### src/rtl/piso_pkg.sv
// Shared types for the parallel-in serial-out transmitter.
package piso_pkg;

    // Transmitter control states: waiting for a word, or shifting one out.
    typedef enum logic {
        PISO_IDLE  = 1'b0,
        PISO_SHIFT = 1'b1
    } piso_state_t;

endpackage : piso_pkg

### src/rtl/piso_tx_if.sv
// Word-side handshake plus serial-side outputs of the transmitter.
// The producer drives through "master"; the transmitter connects through "slave".
interface piso_tx_if #(
    parameter int WIDTH = 4
);
    logic [WIDTH-1:0] par_data;
    logic             par_valid;
    logic             par_ready;
    logic             serial_out;
    logic             serial_valid;
    logic             frame_last;
    logic             busy;

    modport master (
        output par_data,
        output par_valid,
        input  par_ready,
        input  serial_out,
        input  serial_valid,
        input  frame_last,
        input  busy
    );

    modport slave (
        input  par_data,
        input  par_valid,
        output par_ready,
        output serial_out,
        output serial_valid,
        output frame_last,
        output busy
    );
endinterface : piso_tx_if

### src/rtl/piso_tx.sv
// Parallel-in serial-out transmitter. Accepts a WIDTH-bit word on a valid/ready
// handshake and emits it one bit per shift_en tick. The last bit's tick can
// accept the next word, so back-to-back words leave no idle gap on the line.
module piso_tx
    import piso_pkg::*;
#(
    parameter int WIDTH      = 4,
    parameter bit MSB_FIRST  = 1'b1,
    parameter bit IDLE_LEVEL = 1'b0
) (
    input  logic     clk,
    input  logic     reset,
    input  logic     shift_en,
    piso_tx_if.slave bus
);

    localparam int              CNT_W    = $clog2(WIDTH);
    localparam logic [CNT_W-1:0] CNT_LAST = CNT_W'(WIDTH - 1);

    piso_state_t      state_q, state_d;
    logic [WIDTH-1:0] shreg_q, shreg_d;
    logic [CNT_W-1:0] bit_cnt_q, bit_cnt_d;
    logic             serial_out_q, serial_out_d;
    logic             serial_valid_q, serial_valid_d;
    logic             frame_last_q, frame_last_d;

    logic             last_tick_s;
    logic             par_ready_s;
    logic             handshake_s;

    // Handshake decode: ready when idle or when the last bit is consumed this cycle.
    always_comb begin
        last_tick_s = (state_q == PISO_SHIFT) && frame_last_q && shift_en;
        par_ready_s = (state_q == PISO_IDLE) || last_tick_s;
        handshake_s = bus.par_valid && par_ready_s;
    end

    // Next-state, shift register, bit counter and next registered outputs.
    always_comb begin
        state_d   = state_q;
        shreg_d   = shreg_q;
        bit_cnt_d = bit_cnt_q;
        case (state_q)
            PISO_IDLE: begin
                if (handshake_s) begin
                    shreg_d   = bus.par_data;
                    bit_cnt_d = '0;
                    state_d   = PISO_SHIFT;
                end else begin
                    state_d   = PISO_IDLE;
                end
            end
            PISO_SHIFT: begin
                if (!shift_en) begin
                    // Bit is stretched: hold everything.
                    state_d = PISO_SHIFT;
                end else if (frame_last_q) begin
                    if (handshake_s) begin
                        shreg_d   = bus.par_data;
                        bit_cnt_d = '0;
                        state_d   = PISO_SHIFT;
                    end else begin
                        shreg_d   = '0;
                        bit_cnt_d = '0;
                        state_d   = PISO_IDLE;
                    end
                end else begin
                    if (MSB_FIRST) begin
                        shreg_d = {shreg_q[WIDTH-2:0], 1'b0};
                    end else begin
                        shreg_d = {1'b0, shreg_q[WIDTH-1:1]};
                    end
                    bit_cnt_d = bit_cnt_q + CNT_W'(1);
                end
            end
            default: begin
                state_d   = PISO_IDLE;
                shreg_d   = '0;
                bit_cnt_d = '0;
            end
        endcase

        serial_valid_d = (state_d == PISO_SHIFT);
        frame_last_d   = serial_valid_d && (bit_cnt_d == CNT_LAST);
        if (serial_valid_d) begin
            serial_out_d = MSB_FIRST ? shreg_d[WIDTH-1] : shreg_d[0];
        end else begin
            serial_out_d = IDLE_LEVEL;
        end
    end

    // State and output registers with synchronous reset; reset aborts any word in flight.
    always_ff @(posedge clk) begin
        if (reset) begin
            state_q        <= PISO_IDLE;
            shreg_q        <= '0;
            bit_cnt_q      <= '0;
            serial_out_q   <= IDLE_LEVEL;
            serial_valid_q <= 1'b0;
            frame_last_q   <= 1'b0;
        end else begin
            state_q        <= state_d;
            shreg_q        <= shreg_d;
            bit_cnt_q      <= bit_cnt_d;
            serial_out_q   <= serial_out_d;
            serial_valid_q <= serial_valid_d;
            frame_last_q   <= frame_last_d;
        end
    end

    assign bus.par_ready    = par_ready_s;
    assign bus.serial_out   = serial_out_q;
    assign bus.serial_valid = serial_valid_q;
    assign bus.frame_last   = frame_last_q;
    assign bus.busy         = serial_valid_q;

endmodule : piso_tx

### src/flat_wrapper.sv
// flat-port wrapper written by rule: the top's interface ports become plain ports
module piso_tx_flat import piso_pkg::*;
#(
    parameter int WIDTH      = 4,
    parameter bit MSB_FIRST  = 1'b1,
    parameter bit IDLE_LEVEL = 1'b0
)
  (clk, reset, shift_en, bus_par_data, bus_par_valid, bus_par_ready, bus_serial_out, bus_serial_valid, bus_frame_last, bus_busy);
  piso_tx_if #(.WIDTH(WIDTH)) bus_i ();
  input  logic clk;
  input  logic reset;
  input  logic shift_en;
  input wire logic [$bits(bus_i.par_data)-1:0] bus_par_data;
  input wire logic [$bits(bus_i.par_valid)-1:0] bus_par_valid;
  output wire logic [$bits(bus_i.par_ready)-1:0] bus_par_ready;
  output wire logic [$bits(bus_i.serial_out)-1:0] bus_serial_out;
  output wire logic [$bits(bus_i.serial_valid)-1:0] bus_serial_valid;
  output wire logic [$bits(bus_i.frame_last)-1:0] bus_frame_last;
  output wire logic [$bits(bus_i.busy)-1:0] bus_busy;
  assign bus_i.par_data = bus_par_data;
  assign bus_i.par_valid = bus_par_valid;
  assign bus_par_ready = bus_i.par_ready;
  assign bus_serial_out = bus_i.serial_out;
  assign bus_serial_valid = bus_i.serial_valid;
  assign bus_frame_last = bus_i.frame_last;
  assign bus_busy = bus_i.busy;
  piso_tx #(.WIDTH(WIDTH), .MSB_FIRST(MSB_FIRST), .IDLE_LEVEL(IDLE_LEVEL)) u_core (.clk(clk), .reset(reset), .shift_en(shift_en), .bus(bus_i));
endmodule
### config.mk
export PLATFORM = asap7
export DESIGN_NAME = piso_tx_flat
export DESIGN_NICKNAME = d
export VERILOG_FILES = /design/src/rtl/piso_pkg.sv /design/src/rtl/piso_tx_if.sv /design/src/rtl/piso_tx.sv /design/src/flat_wrapper.sv
export SDC_FILE = /design/constraint.sdc
export NUM_CORES = 1
export LEC_CHECK = 0
export BUFFER_PORTS_ARGS = -buffer_cell BUFx2_ASAP7_75t_R
export CORE_AREA = 1.5 1.5 5.6 5.8
export CORNER = WC
export CTS_CLUSTER_DIAMETER = 5
export CTS_CLUSTER_SIZE = 28
export DETAILED_ROUTE_END_ITERATION = 10
export DIE_AREA = 0 0 7.1 7.3
export PLACE_DENSITY = 0.68
export SYNTH_ARGS = -nofsm -noshare
export SYNTH_HDL_FRONTEND = slang
export SYNTH_SLANG_ARGS = --single-unit
### constraint.sdc
# times in ps, capacitances in fF
create_clock -name clk -period 590 [get_ports clk]
set_clock_uncertainty 10 [all_clocks]
set_input_delay 0 -clock clk [delete_from_list [all_inputs] [get_ports clk]]
set_output_delay 0 -clock clk [all_outputs]
set_load 5 [all_outputs]
==> run metrics, run 1 <==
Syn Nets=64; pin count of the biggest net entering global routing=7; Layout Nets=82; clock network power share=30.6%; Final Hold Vio Count=0; library cells used by synthesis=21; Max Buffers Root-to-Sink=2; fin crit period=321.1 ps; H-tree depth=1; Synth-to-Final Area Change=24.95%; HPWL after DPL=103.5 µm; wire per inst=1.252 µm; 1st-pass router iterations=2; worst r2r src=u_core.bus.frame_last; post-DR vias/cell=5.019; Die ar.=51.83 µm²; Hold Path Cell Cnt=4; overall power=0.03352 mW; CP Max Fanout=6; hold slack final=5.218 ps; Fin Setup TNS=0 ps; crit end category=register; period utilization=54.43%; syn avg cell area=0.1294 µm²; first-pass GRT wire length=216 µm; routed wire length=129 µm; Comb pwr share=21.7%; sw frac=27.38%; wire length on M2=56 µm; share of layout cells above drive strength 1=56.16%; Clock transition at path regs=27 ps; GP Congestion=0.4952; fmax=3114 MHz; Std-Cell Rows=15; worst skew pair latency=57 ps; cell total after placement=92; # diodes=0; Reg2Reg Depth=4; Startpoint Class=register; largest stage delay on the critical path=113 ps; Post-Syn Area=7.246 µm²; crit-path cells=AND2x2, OA211x2, AO221x1, AOI211x1; routed length on M4=15 µm; hold path start=reset; fin cells=103; vias in the first global route=536; CORE AREA=16.40 µm²; grt ovf=0; sequential power share=47.7%; routed vias=517; root buf cell=BUFx2; sequential share of the synthesized area=36.22%; Antenna Violating Nets Remaining=0; switching power total=0.009178 mW; Worst-Margin Slew=91.42 ps; Worst R2R Setup Slack=269 ps; clock sinks=9; Slew HR=71.43%; Finished Cell Area=9.054 µm²; Reg-to-Reg End=u_core.bus.serial_out; status=finished clean; hold endpoint=u_core.bit_cnt_q[1]; post-CTS resize count=0; most frequent cells in the layout=23 x BUFx2, 9 x INVx1, 9 x DFFHQNx1; Die H=7.300 µm; WL M3=47 µm; Post-Syn Instances=56; Worst Setup Path Type=reg2reg; DRT iter0 DRCs=5; Internal=0.02424 mW; slowest stage cell, crit path=DFFHQNx1; placed cell areas=8.252 µm²; VDD IR-drop max=0.8176 mV; PwrDens=3702 mW/mm²; Slew Limit Fails=0; unrepaired setup endpoints after global routing=false; commonest non-fill, non-tap cell in the layout=BUFx2; Port Buffer Count=12; die span in x=7.100 µm; Max Cap Violations=0; DRC viols=0; Final setup viols=0; CTS buffer count=3; Pleak=101.0 nW; Starting Density=44.18%; GRT Total Usage=3.539%; Yosys reg bits=9; Worst EP required=616 ps; Yosys warnings=1; I/O pin count=13; HP Class=in2reg; TritonCTS clock tree=done; Worst EP arrival=347 ps
-- per-stage QoR --
step	util, %	setup slack (ps)
2_1_floorplan	-	251.9
3_3_place_gp	50.31	269.4
3_5_place_dp	50.31	269.1
5_1_grt	55.20	258.0
6_report	55.20	268.9
4_1_cts	55.20	266.9
-- cells by family (layout without fill, tap and decap cells) --
group | after synthesis | count (layout) | share of synthesized area (%)
AOI/OAI and AO/OA | 20 | 20 | 33.40
and+or+nand+nor | 10 | 10 | 13.08
DFF | 9 | 9 | 36.22
buffers and inverters | 17 | 34 | 17.30
-- power by group through the flow --
stage          Sequential, mW  Clock [mW]  Combinational [mW]
2_1_floorplan          0.0164           0             0.00611
3_3_place_gp           0.0165           0             0.00665
3_5_place_dp           0.0165           0             0.00665
4_1_cts                0.0160      0.0103             0.00730
5_1_grt                0.0160      0.0109             0.00765
6_report               0.0160      0.0103             0.00726
-- routing by layer --
metal	part of all wire (%)	GRT usage [%]	vias up
M1	-	-	221
M2	43	6.872	255
M3	36	5.612	30
M4	12	2.271	11
M5	7.8	2.969	0
M6	0	0	0
M7	0	0	-
-- synthesized netlist by cell type (all sizes together) --
cell / count / area (µm²)
AO32: 1 / 0.1166
OA211: 5 / 0.5832
OR2: 1 / 0.08748
AOI21: 5 / 0.5832
INV: 11 / 0.5103
OA21: 4 / 0.4082
AND3: 1 / 0.08748
DFFHQN: 9 / 2.624
NOR2: 1 / 0.08748
AO221: 3 / 0.4666
AOI211: 1 / 0.1750
AND2: 4 / 0.4082
OR4: 1 / 0.1021
AO21: 1 / 0.08748
BUF: 6 / 0.7436
NAND2: 2 / 0.1750
-- area by class of cell --
type,count,area (µm²)
well taps,30,0.8748
multi-input cells,30,3.368
inverters,11,0.5103
repair buffers,19,1.385
clock buffers,4,0.2916
fillers,104,7.348
flip-flops and latches,9,2.624
-- registers in the layout (all words and copies together), names as in the netlist --
name,count
u_core.bus.frame_last,1
u_core.bus.serial_out,1
u_core.state_q,1
u_core.shreg_q,4
u_core.bit_cnt_q,2
-- what timing repair did --
item                      4_1_cts  5_1_grt
hold buffers                    7        0
hold endpoints to repair        8        0
setup buffers                   0        0
-- worst max path at each step --
stage,depth (start not counted),end,startpoint,slack (ps)
global route,4,u_core.bus.serial_out,u_core.bus.frame_last,258
detailed placement,4,u_core.bus.serial_out,u_core.bus.frame_last,269
floorplan,5,u_core.shreg_q[1],u_core.bus.frame_last,252
global placement,4,u_core.bus.serial_out,u_core.bus.frame_last,269
finish,4,u_core.bus.serial_out,u_core.bus.frame_last,269
CTS,4,u_core.bus.serial_out,u_core.bus.frame_last,267
-- critical path: cells and delay by family (launching register included) --
| family | cells | cell delay (ps) |
|---|---|---|
| AND/OR/NAND/NOR | 1 | 49 |
| AO/OA/AOI/OAI | 3 | 127 |
| flip-flops | 1 | 113 |
Note: power is estimated with default switching activity, not from simulation.
==> inputs of run 2 (changes only) <==
--- a/config.mk
+++ b/config.mk
@@ -5,14 +5,15 @@
 export SDC_FILE = /design/constraint.sdc
 export NUM_CORES = 1
 export LEC_CHECK = 0
+export ABC_AREA = 1
 export BUFFER_PORTS_ARGS = -buffer_cell BUFx2_ASAP7_75t_R
-export CORE_AREA = 1.5 1.5 5.6 5.8
+export CORE_MARGIN = 1.5
+export CORE_UTILIZATION = 47
 export CORNER = WC
 export CTS_CLUSTER_DIAMETER = 5
 export CTS_CLUSTER_SIZE = 28
 export DETAILED_ROUTE_END_ITERATION = 10
-export DIE_AREA = 0 0 7.1 7.3
-export PLACE_DENSITY = 0.68
+export PLACE_DENSITY = 0.74
 export SYNTH_ARGS = -nofsm -noshare
 export SYNTH_HDL_FRONTEND = slang
 export SYNTH_SLANG_ARGS = --single-unit
==> constraint.sdc (replaced) <==
# times in ps, capacitances in fF
create_clock -name clk -period 273 [get_ports clk]
set_clock_uncertainty 10 [all_clocks]
set_input_delay 0 -clock clk [delete_from_list [all_inputs] [get_ports clk]]
set_output_delay 0 -clock clk [all_outputs]
set_load 5 [all_outputs]
==> run metrics, run 2 <==
Yosys reg bits=9 (unchanged); GRT Total Usage=3.930% (was 3.539%); Post-Syn Instances=62 (was 56); Synth area leaders=DFFHQNx1 34%, AOI21x1 14%, OAI21x1 7.6%, NOR2x1 6.9%, INVx1 5.7% (was DFFHQNx1 36%, BUFx6f 8.0%, AOI21x1 8.0%, OA211x2 8.0%, OA21x2 5.6%); PwrDens=7902 mW/mm² (was 3702 mW/mm²); worst r2r src=u_core.state_q (was u_core.bus.frame_last); leading area contributor after synthesis=DFFHQNx1 (unchanged); predominant post-synthesis flop cell=DFFHQNx1 (unchanged); Worst R2R Setup Slack=-18 ps (was 269 ps); Startpoint Class=register (unchanged); Reg with most FFs=u_core.shreg_q (unchanged); commonest non-fill, non-tap cell in the layout=BUFx2 (unchanged); Yosys warnings=1 (unchanged); hold slack final=3.387 ps (was 5.218 ps); Clock transition at path regs=31 ps (was 27 ps); failing checks=negative setup slack; Synth-to-Final Area Change=44.01% (was 24.95%); routed vias=597 (was 517); grt ovf=0 (unchanged); Top Usage Layer GRT=M2 (unchanged); 1st-pass router iterations=2 (unchanged); Die H=7.035 µm (was 7.300 µm); GR Layer Usage M2=7.968% (was 6.872%); Worst EP arrival=319 ps (was 347 ps); pin count of the biggest net entering global routing=8 (was 7); GR Util M3=7.859% (was 5.612%); sequential share of the synthesized area=34.29% (was 36.22%); status=complete, but fails checks (was finished clean); Reg2Reg Depth=6 (was 4); CTS buffer count=3 (unchanged); Starting Density=50.67% (was 44.18%); routed wire length=138 µm (was 129 µm); Worst EP required=300 ps (was 616 ps); TritonCTS clock tree=done (unchanged); Final Hold Vio Count=0 (unchanged); worst skew pair latency=58 ps (was 57 ps); most frequent cells in the layout=27 x BUFx2, 9 x INVx1, 9 x AOI21x1, 9 x DFFHQNx1, 6 x NOR2x1 (was 23 x BUFx2, 9 x INVx1, 9 x DFFHQNx1); library cells used by synthesis=16 (was 21); Post-Syn Area=7.654 µm² (was 7.246 µm²); fin cells=122 (was 103); Syn Nets=70 (was 64); HP Class=in2reg (unchanged); Max Cap Violations=0 (unchanged); VDD IR-drop max=1.829 mV (was 0.8176 mV); DRC viols=0 (unchanged); CORE AREA=15.10 µm² (was 16.40 µm²); HPWL after DPL=115 µm (was 103.5 µm); syn avg cell area=0.1235 µm² (was 0.1294 µm²); fin util=72.97% (was 55.20%); wire per inst=1.131 µm (was 1.252 µm); clock sinks=9 (unchanged); Die ar.=49.49 µm² (was 51.83 µm²); Post-synth top cells=10 x INVx1, 9 x AOI21x1, 9 x DFFHQNx1 (was 9 x DFFHQNx1, 9 x INVx1, 5 x AOI21x1, 5 x OA211x2); unrepaired setup endpoints after global routing=true (was false); fin crit period=291.3 ps (was 321.1 ps); Pleak=126.4 nW (was 101.0 nW); first-pass GRT wire length=251 µm (was 216 µm); pre-CTS WS=-9.910 ps (was 269.1 ps); DRT iter0 DRCs=11 (was 5); Std-Cell Rows=14 (was 15); Port Buffer Count=12 (unchanged); Slew Limit Fails=0 (unchanged); Largest regs=u_core.shreg_q (4), u_core.bit_cnt_q (2) (unchanged); # diodes=0 (unchanged); most frequent cell after synthesis=INVx1; period utilization=106.7% (was 54.43%); Final setup viols=9 (was 0); cell total after placement=106 (was 92); Worst Setup Path Type=reg2reg (unchanged); Slew HR=80.05% (was 71.43%); M4 Resource Use GR=1.915% (was 2.271%); Layout Nets=103 (was 82); Worst-Margin Slew=63.84 ps (was 91.42 ps); max FFs per register=4 (unchanged); crit end category=register (unchanged); GP Congestion=0.4915 (was 0.4952); fmax=3433 MHz (was 3114 MHz); post-DR vias/cell=4.893 (was 5.019); share of layout cells above drive strength 1=43.62% (was 56.16%); Reg-to-Reg End=u_core.bit_cnt_q[0] (was u_core.bus.serial_out); root buf cell=BUFx2 (unchanged); worst setup path start=u_core.state_q (was u_core.bus.frame_last); H-tree depth=1 (unchanged); die span in x=7.035 µm (was 7.100 µm); crit path capture=u_core.bit_cnt_q[0] (was u_core.bus.serial_out); vias in the first global route=625 (was 536); post-layout worst setup margin=-18.29 ps (was 268.9 ps); Max Buffers Root-to-Sink=2 (unchanged); FFs w/ async S/R, synth=0% (unchanged); Antenna Violating Nets Remaining=0 (unchanged); I/O pin count=13 (unchanged); CP Max Fanout=5 (was 6); Synth top area share=34.29% (was 36.22%)
-- run 2: worst max-delay path: stages (launching register included) --
cell,delay [ps]
DFFHQNx1,82
BUFx6f,38
INVx8,12
OAI21x1,17
BUFx3,38
OR3x1,53
AOI21x1,20
-- run 2: through the flow --
| step | setup TNS (ps) | cell area (µm²) | power, mW |
|---|---|---|---|
| 6_report | -87.01 | 11.02 | 0.08710 |
| 5_1_grt | -170.4 | 11.02 | 0.08937 |
| 4_1_cts | -89.25 | 10.99 | 0.08706 |
| 3_5_place_dp | -39.83 | 9.579 | 0.05288 |
| 3_3_place_gp | -16.20 | 9.579 | 0.05273 |
| 2_1_floorplan | -228.0 | 7.655 | 0.04842 |
-- run 2: power breakdown --
group          internal, mW  switching (mW)
combinational       0.00991          0.0113
clock                0.0207          0.0113
sequential           0.0328        0.000976
-- run 2: area by class of cell --
cell class | instances | area [µm²]
repair buffers | 31 | 2.479
flip-flops and latches | 9 | 2.624
inverters | 12 | 0.6853
clock buffers | 4 | 0.4228
well taps | 28 | 0.8165
fillers | 83 | 4.082
multi-input cells | 38 | 3.995
-- run 2: what timing repair did --
action / 4_1_cts / 5_1_grt
setup endpoints to repair: 10 / 12
hold endpoints to repair: 9 / 0
pin swaps: 3 / 0
resized for setup: 4 / 2
setup buffers: 4 / 0
hold buffers: 8 / 0
-- run 2: worst min-delay path by stage --
stage / cells past startpoint / end / from
after CTS: 4 / u_core.bit_cnt_q[0] / bus_par_valid
final: 4 / u_core.bit_cnt_q[0] / bus_par_valid
after global routing: 4 / u_core.bit_cnt_q[0] / bus_par_valid
after floorplan: 1 / u_core.bit_cnt_q[0] / reset
after detailed placement: 2 / u_core.shreg_q[3] / reset
after global placement: 2 / u_core.bit_cnt_q[0] / reset
-- run 2: cells by family (layout without fill, tap and decap cells) --
family / Yosys count / in the layout / share of synthesized area [%]
flops: 9 / 9 / 34.29
simple gates: 17 / 17 / 22.29
compound gates: 21 / 21 / 29.90
buf+inv: 15 / 47 / 13.52
-- run 2: metal layers --
metal / vias to the layer above / routed length, µm
M1: 262 / -
M2: 302 / 59
M3: 24 / 65
M4: 9 / 11
M5: 0 / 3
M6: 0 / 0
M7: - / 0
==> inputs of run 3 (changes only) <==
--- a/config.mk
+++ b/config.mk
@@ -10,6 +10,7 @@
 export CORE_MARGIN = 1.5
 export CORE_UTILIZATION = 47
 export CORNER = WC
+export CTS_BUF_LIST = BUFx16f_ASAP7_75t_R
 export CTS_CLUSTER_DIAMETER = 5
 export CTS_CLUSTER_SIZE = 28
 export DETAILED_ROUTE_END_ITERATION = 10
==> run metrics, run 3 (same netlist as run 2, synthesis figures left out) <==
status=complete, but fails checks (unchanged); failing checks=negative setup slack (unchanged); CP Depth=5 (was 6); die span in x=7.035 µm (unchanged); HPWL after DPL=115 µm (unchanged); Starting Density=50.67% (unchanged); Worst EP required=263 ps (was 300 ps); I/O pin count=13 (unchanged); CTS buffer count=3 (unchanged); Worst EP arrival=274 ps (was 319 ps); Worst Setup Path Type=reg2out (was reg2reg); Startpoint Class=register (unchanged); GR Util M3=8.818% (was 7.859%); Die H=7.035 µm (unchanged); Max Buffers Root-to-Sink=2 (unchanged); worst skew pair latency=48 ps (was 58 ps); critical path buffer and inverter count=4 (was 3); Worst-Margin Slew=64.04 ps (was 63.84 ps); pin count of the biggest net entering global routing=8 (unchanged); VDD IR-drop max=3.166 mV (was 1.829 mV); GR Layer Usage M2=7.974% (was 7.968%); Layout Nets=102 (was 103); M4 Resource Use GR=2.415% (was 1.915%); hold path start=bus_par_data[0] (was bus_par_valid); Pleak=141.6 nW (was 126.4 nW); Port Buffer Count=12 (unchanged); most frequent cells in the layout=21 x BUFx2, 9 x INVx1, 9 x AOI21x1, 9 x DFFHQNx1, 7 x BUFx3 (was 27 x BUFx2, 9 x INVx1, 9 x AOI21x1, 9 x DFFHQNx1, 6 x NOR2x1); root buf cell=BUFx16f (was BUFx2); TritonCTS clock tree=done (unchanged); GP Congestion=0.4915 (unchanged); Top Usage Layer GRT=M3 (was M2); cell total after placement=106 (unchanged); Std-Cell Rows=14 (unchanged); Die ar.=49.49 µm² (unchanged); Largest regs=u_core.shreg_q (4), u_core.bit_cnt_q (2) (unchanged); fin crit period=284.1 ps (was 291.3 ps); Hold Path Cell Cnt=3 (was 4); CP Max Fanout=4 (was 5); crit-path cells=BUFx6f, INVx8, OAI21x1, BUFx2, BUFx3 (was BUFx6f, INVx8, OAI21x1, BUFx3, OR3x1, AOI21x1); slowest stage cell, crit path=DFFHQNx1 (unchanged); unrepaired setup endpoints after global routing=true (unchanged); CORE AREA=15.10 µm² (unchanged); Final Hold Vio Count=0 (unchanged); grt ovf=0 (unchanged); Max Cap Violations=0 (unchanged); # diodes=0 (unchanged); Final setup viols=8 (was 9); HP Class=in2reg (unchanged); Reg with most FFs=u_core.shreg_q (unchanged); Reg2Reg Depth=7 (was 6); routed wire length=154 µm (was 138 µm); routed vias=631 (was 597); PwrDens=11420 mW/mm² (was 7902 mW/mm²); vias in the first global route=642 (was 625); Slew HR=79.99% (was 80.05%); commonest non-fill, non-tap cell in the layout=BUFx2 (unchanged); wire per inst=1.273 µm (was 1.131 µm); period utilization=104.1% (was 106.7%); Slew Limit Fails=0 (unchanged); post-layout worst setup margin=-11.07 ps (was -18.29 ps); first-pass GRT wire length=269 µm (was 251 µm); fin cells=121 (was 122); GRT Total Usage=4.233% (was 3.930%); 1st-pass router iterations=2 (unchanged); crit end category=output port (was register); Clock transition at path regs=12 ps (was 31 ps); Antenna Violating Nets Remaining=0 (unchanged); fmax=3520 MHz (was 3433 MHz); Top delay family on crit path=buffers and inverters (unchanged); worst r2r src=u_core.state_q (unchanged); H-tree depth=1 (unchanged); DRT iter0 DRCs=2 (was 11); DRC viols=0 (unchanged); overall power=0.1322 mW (was 0.08710 mW); share of layout cells above drive strength 1=43.01% (was 43.62%); post-DR vias/cell=5.215 (was 4.893); largest stage delay on the critical path=76 ps (was 82 ps); clock sinks=9 (unchanged); max FFs per register=4 (unchanged); worst setup path start=u_core.state_q (unchanged); Synth-to-Final Area Change=51.25% (was 44.01%)
run 3: cell types whose count changed in the layout (fill, tap and decap cells not counted), sizes merged:
cell	before	now
BUF	35	33
INV	12	13
run 3: worst register-to-register path: stages (launching register included):
cell and delay (ps):
DFFHQNx1 76, BUFx6f 39, INVx8 13, OAI21x1 24, BUFx3 38, AOI21x1 19, OAI21x1 24, AOI21x1 21
run 3: final timing paths:
kind / end / slack [ps]
setup reg to reg: u_core.shreg_q[3] / -11
setup / recovery: bus_par_ready / -11
hold / removal: u_core.shreg_q[0] / 6
hold reg to reg: u_core.shreg_q[1] / 89
run 3: stage by stage:
stage / cell area [µm²] / TNS [ps] / utilization [%] / setup slack (ps) / hold WS (ps)
6_report: 11.58 / -54.50 / 76.64 / -11.07 / 5.807
5_1_grt: 11.58 / -124.7 / 76.64 / -18.43 / 6.766
2_1_floorplan: 7.655 / -228.0 / - / -36.45 / -18.68
3_3_place_gp: 9.579 / -16.20 / 63.42 / -5.257 / 23.75
4_1_cts: 11.46 / -46.92 / 75.87 / -8.746 / 6.000
3_5_place_dp: 9.579 / -39.83 / 63.42 / -9.910 / 24.63
run 3: where the power goes:
| group | internal [mW] | total [mW] | switching [mW] |
|---|---|---|---|
| clock | 0.0599 | 0.0762 | 0.0163 |
| sequential | 0.0333 | 0.0344 | 0.00104 |
| combinational | 0.0100 | 0.0216 | 0.0115 |
| total | 0.103 | 0.132 | 0.0288 |
run 3: what timing repair did:
| action | CTS | global route |
|---|---|---|
| setup buffers | 5 | 1 |
| gates resized for setup | 3 | 3 |
| setup endpoints to repair | 8 | 9 |
| hold endpoints to repair | 4 | 0 |
| pin swaps | 2 | 1 |
| hold buffers | 5 | 0 |
run 3: routing by layer:
metal	vias to the layer above	routed length (µm)	share of wire [%]
M1	260	-	-
M2	330	60	39
M3	34	75	49
M4	7	13	8.4
M5	0	5	3.2
M6	0	0	0
M7	-	0	0
run 3: area by class of cell:
cell class	instances	area, µm²
multi-input cells	38	3.995
fillers	80	3.528
flip-flops and latches	9	2.624
repair buffers	30	2.435
clock buffers	3	0.9623
well taps	28	0.8165
inverters	12	0.6853
clock inverters	1	0.05832
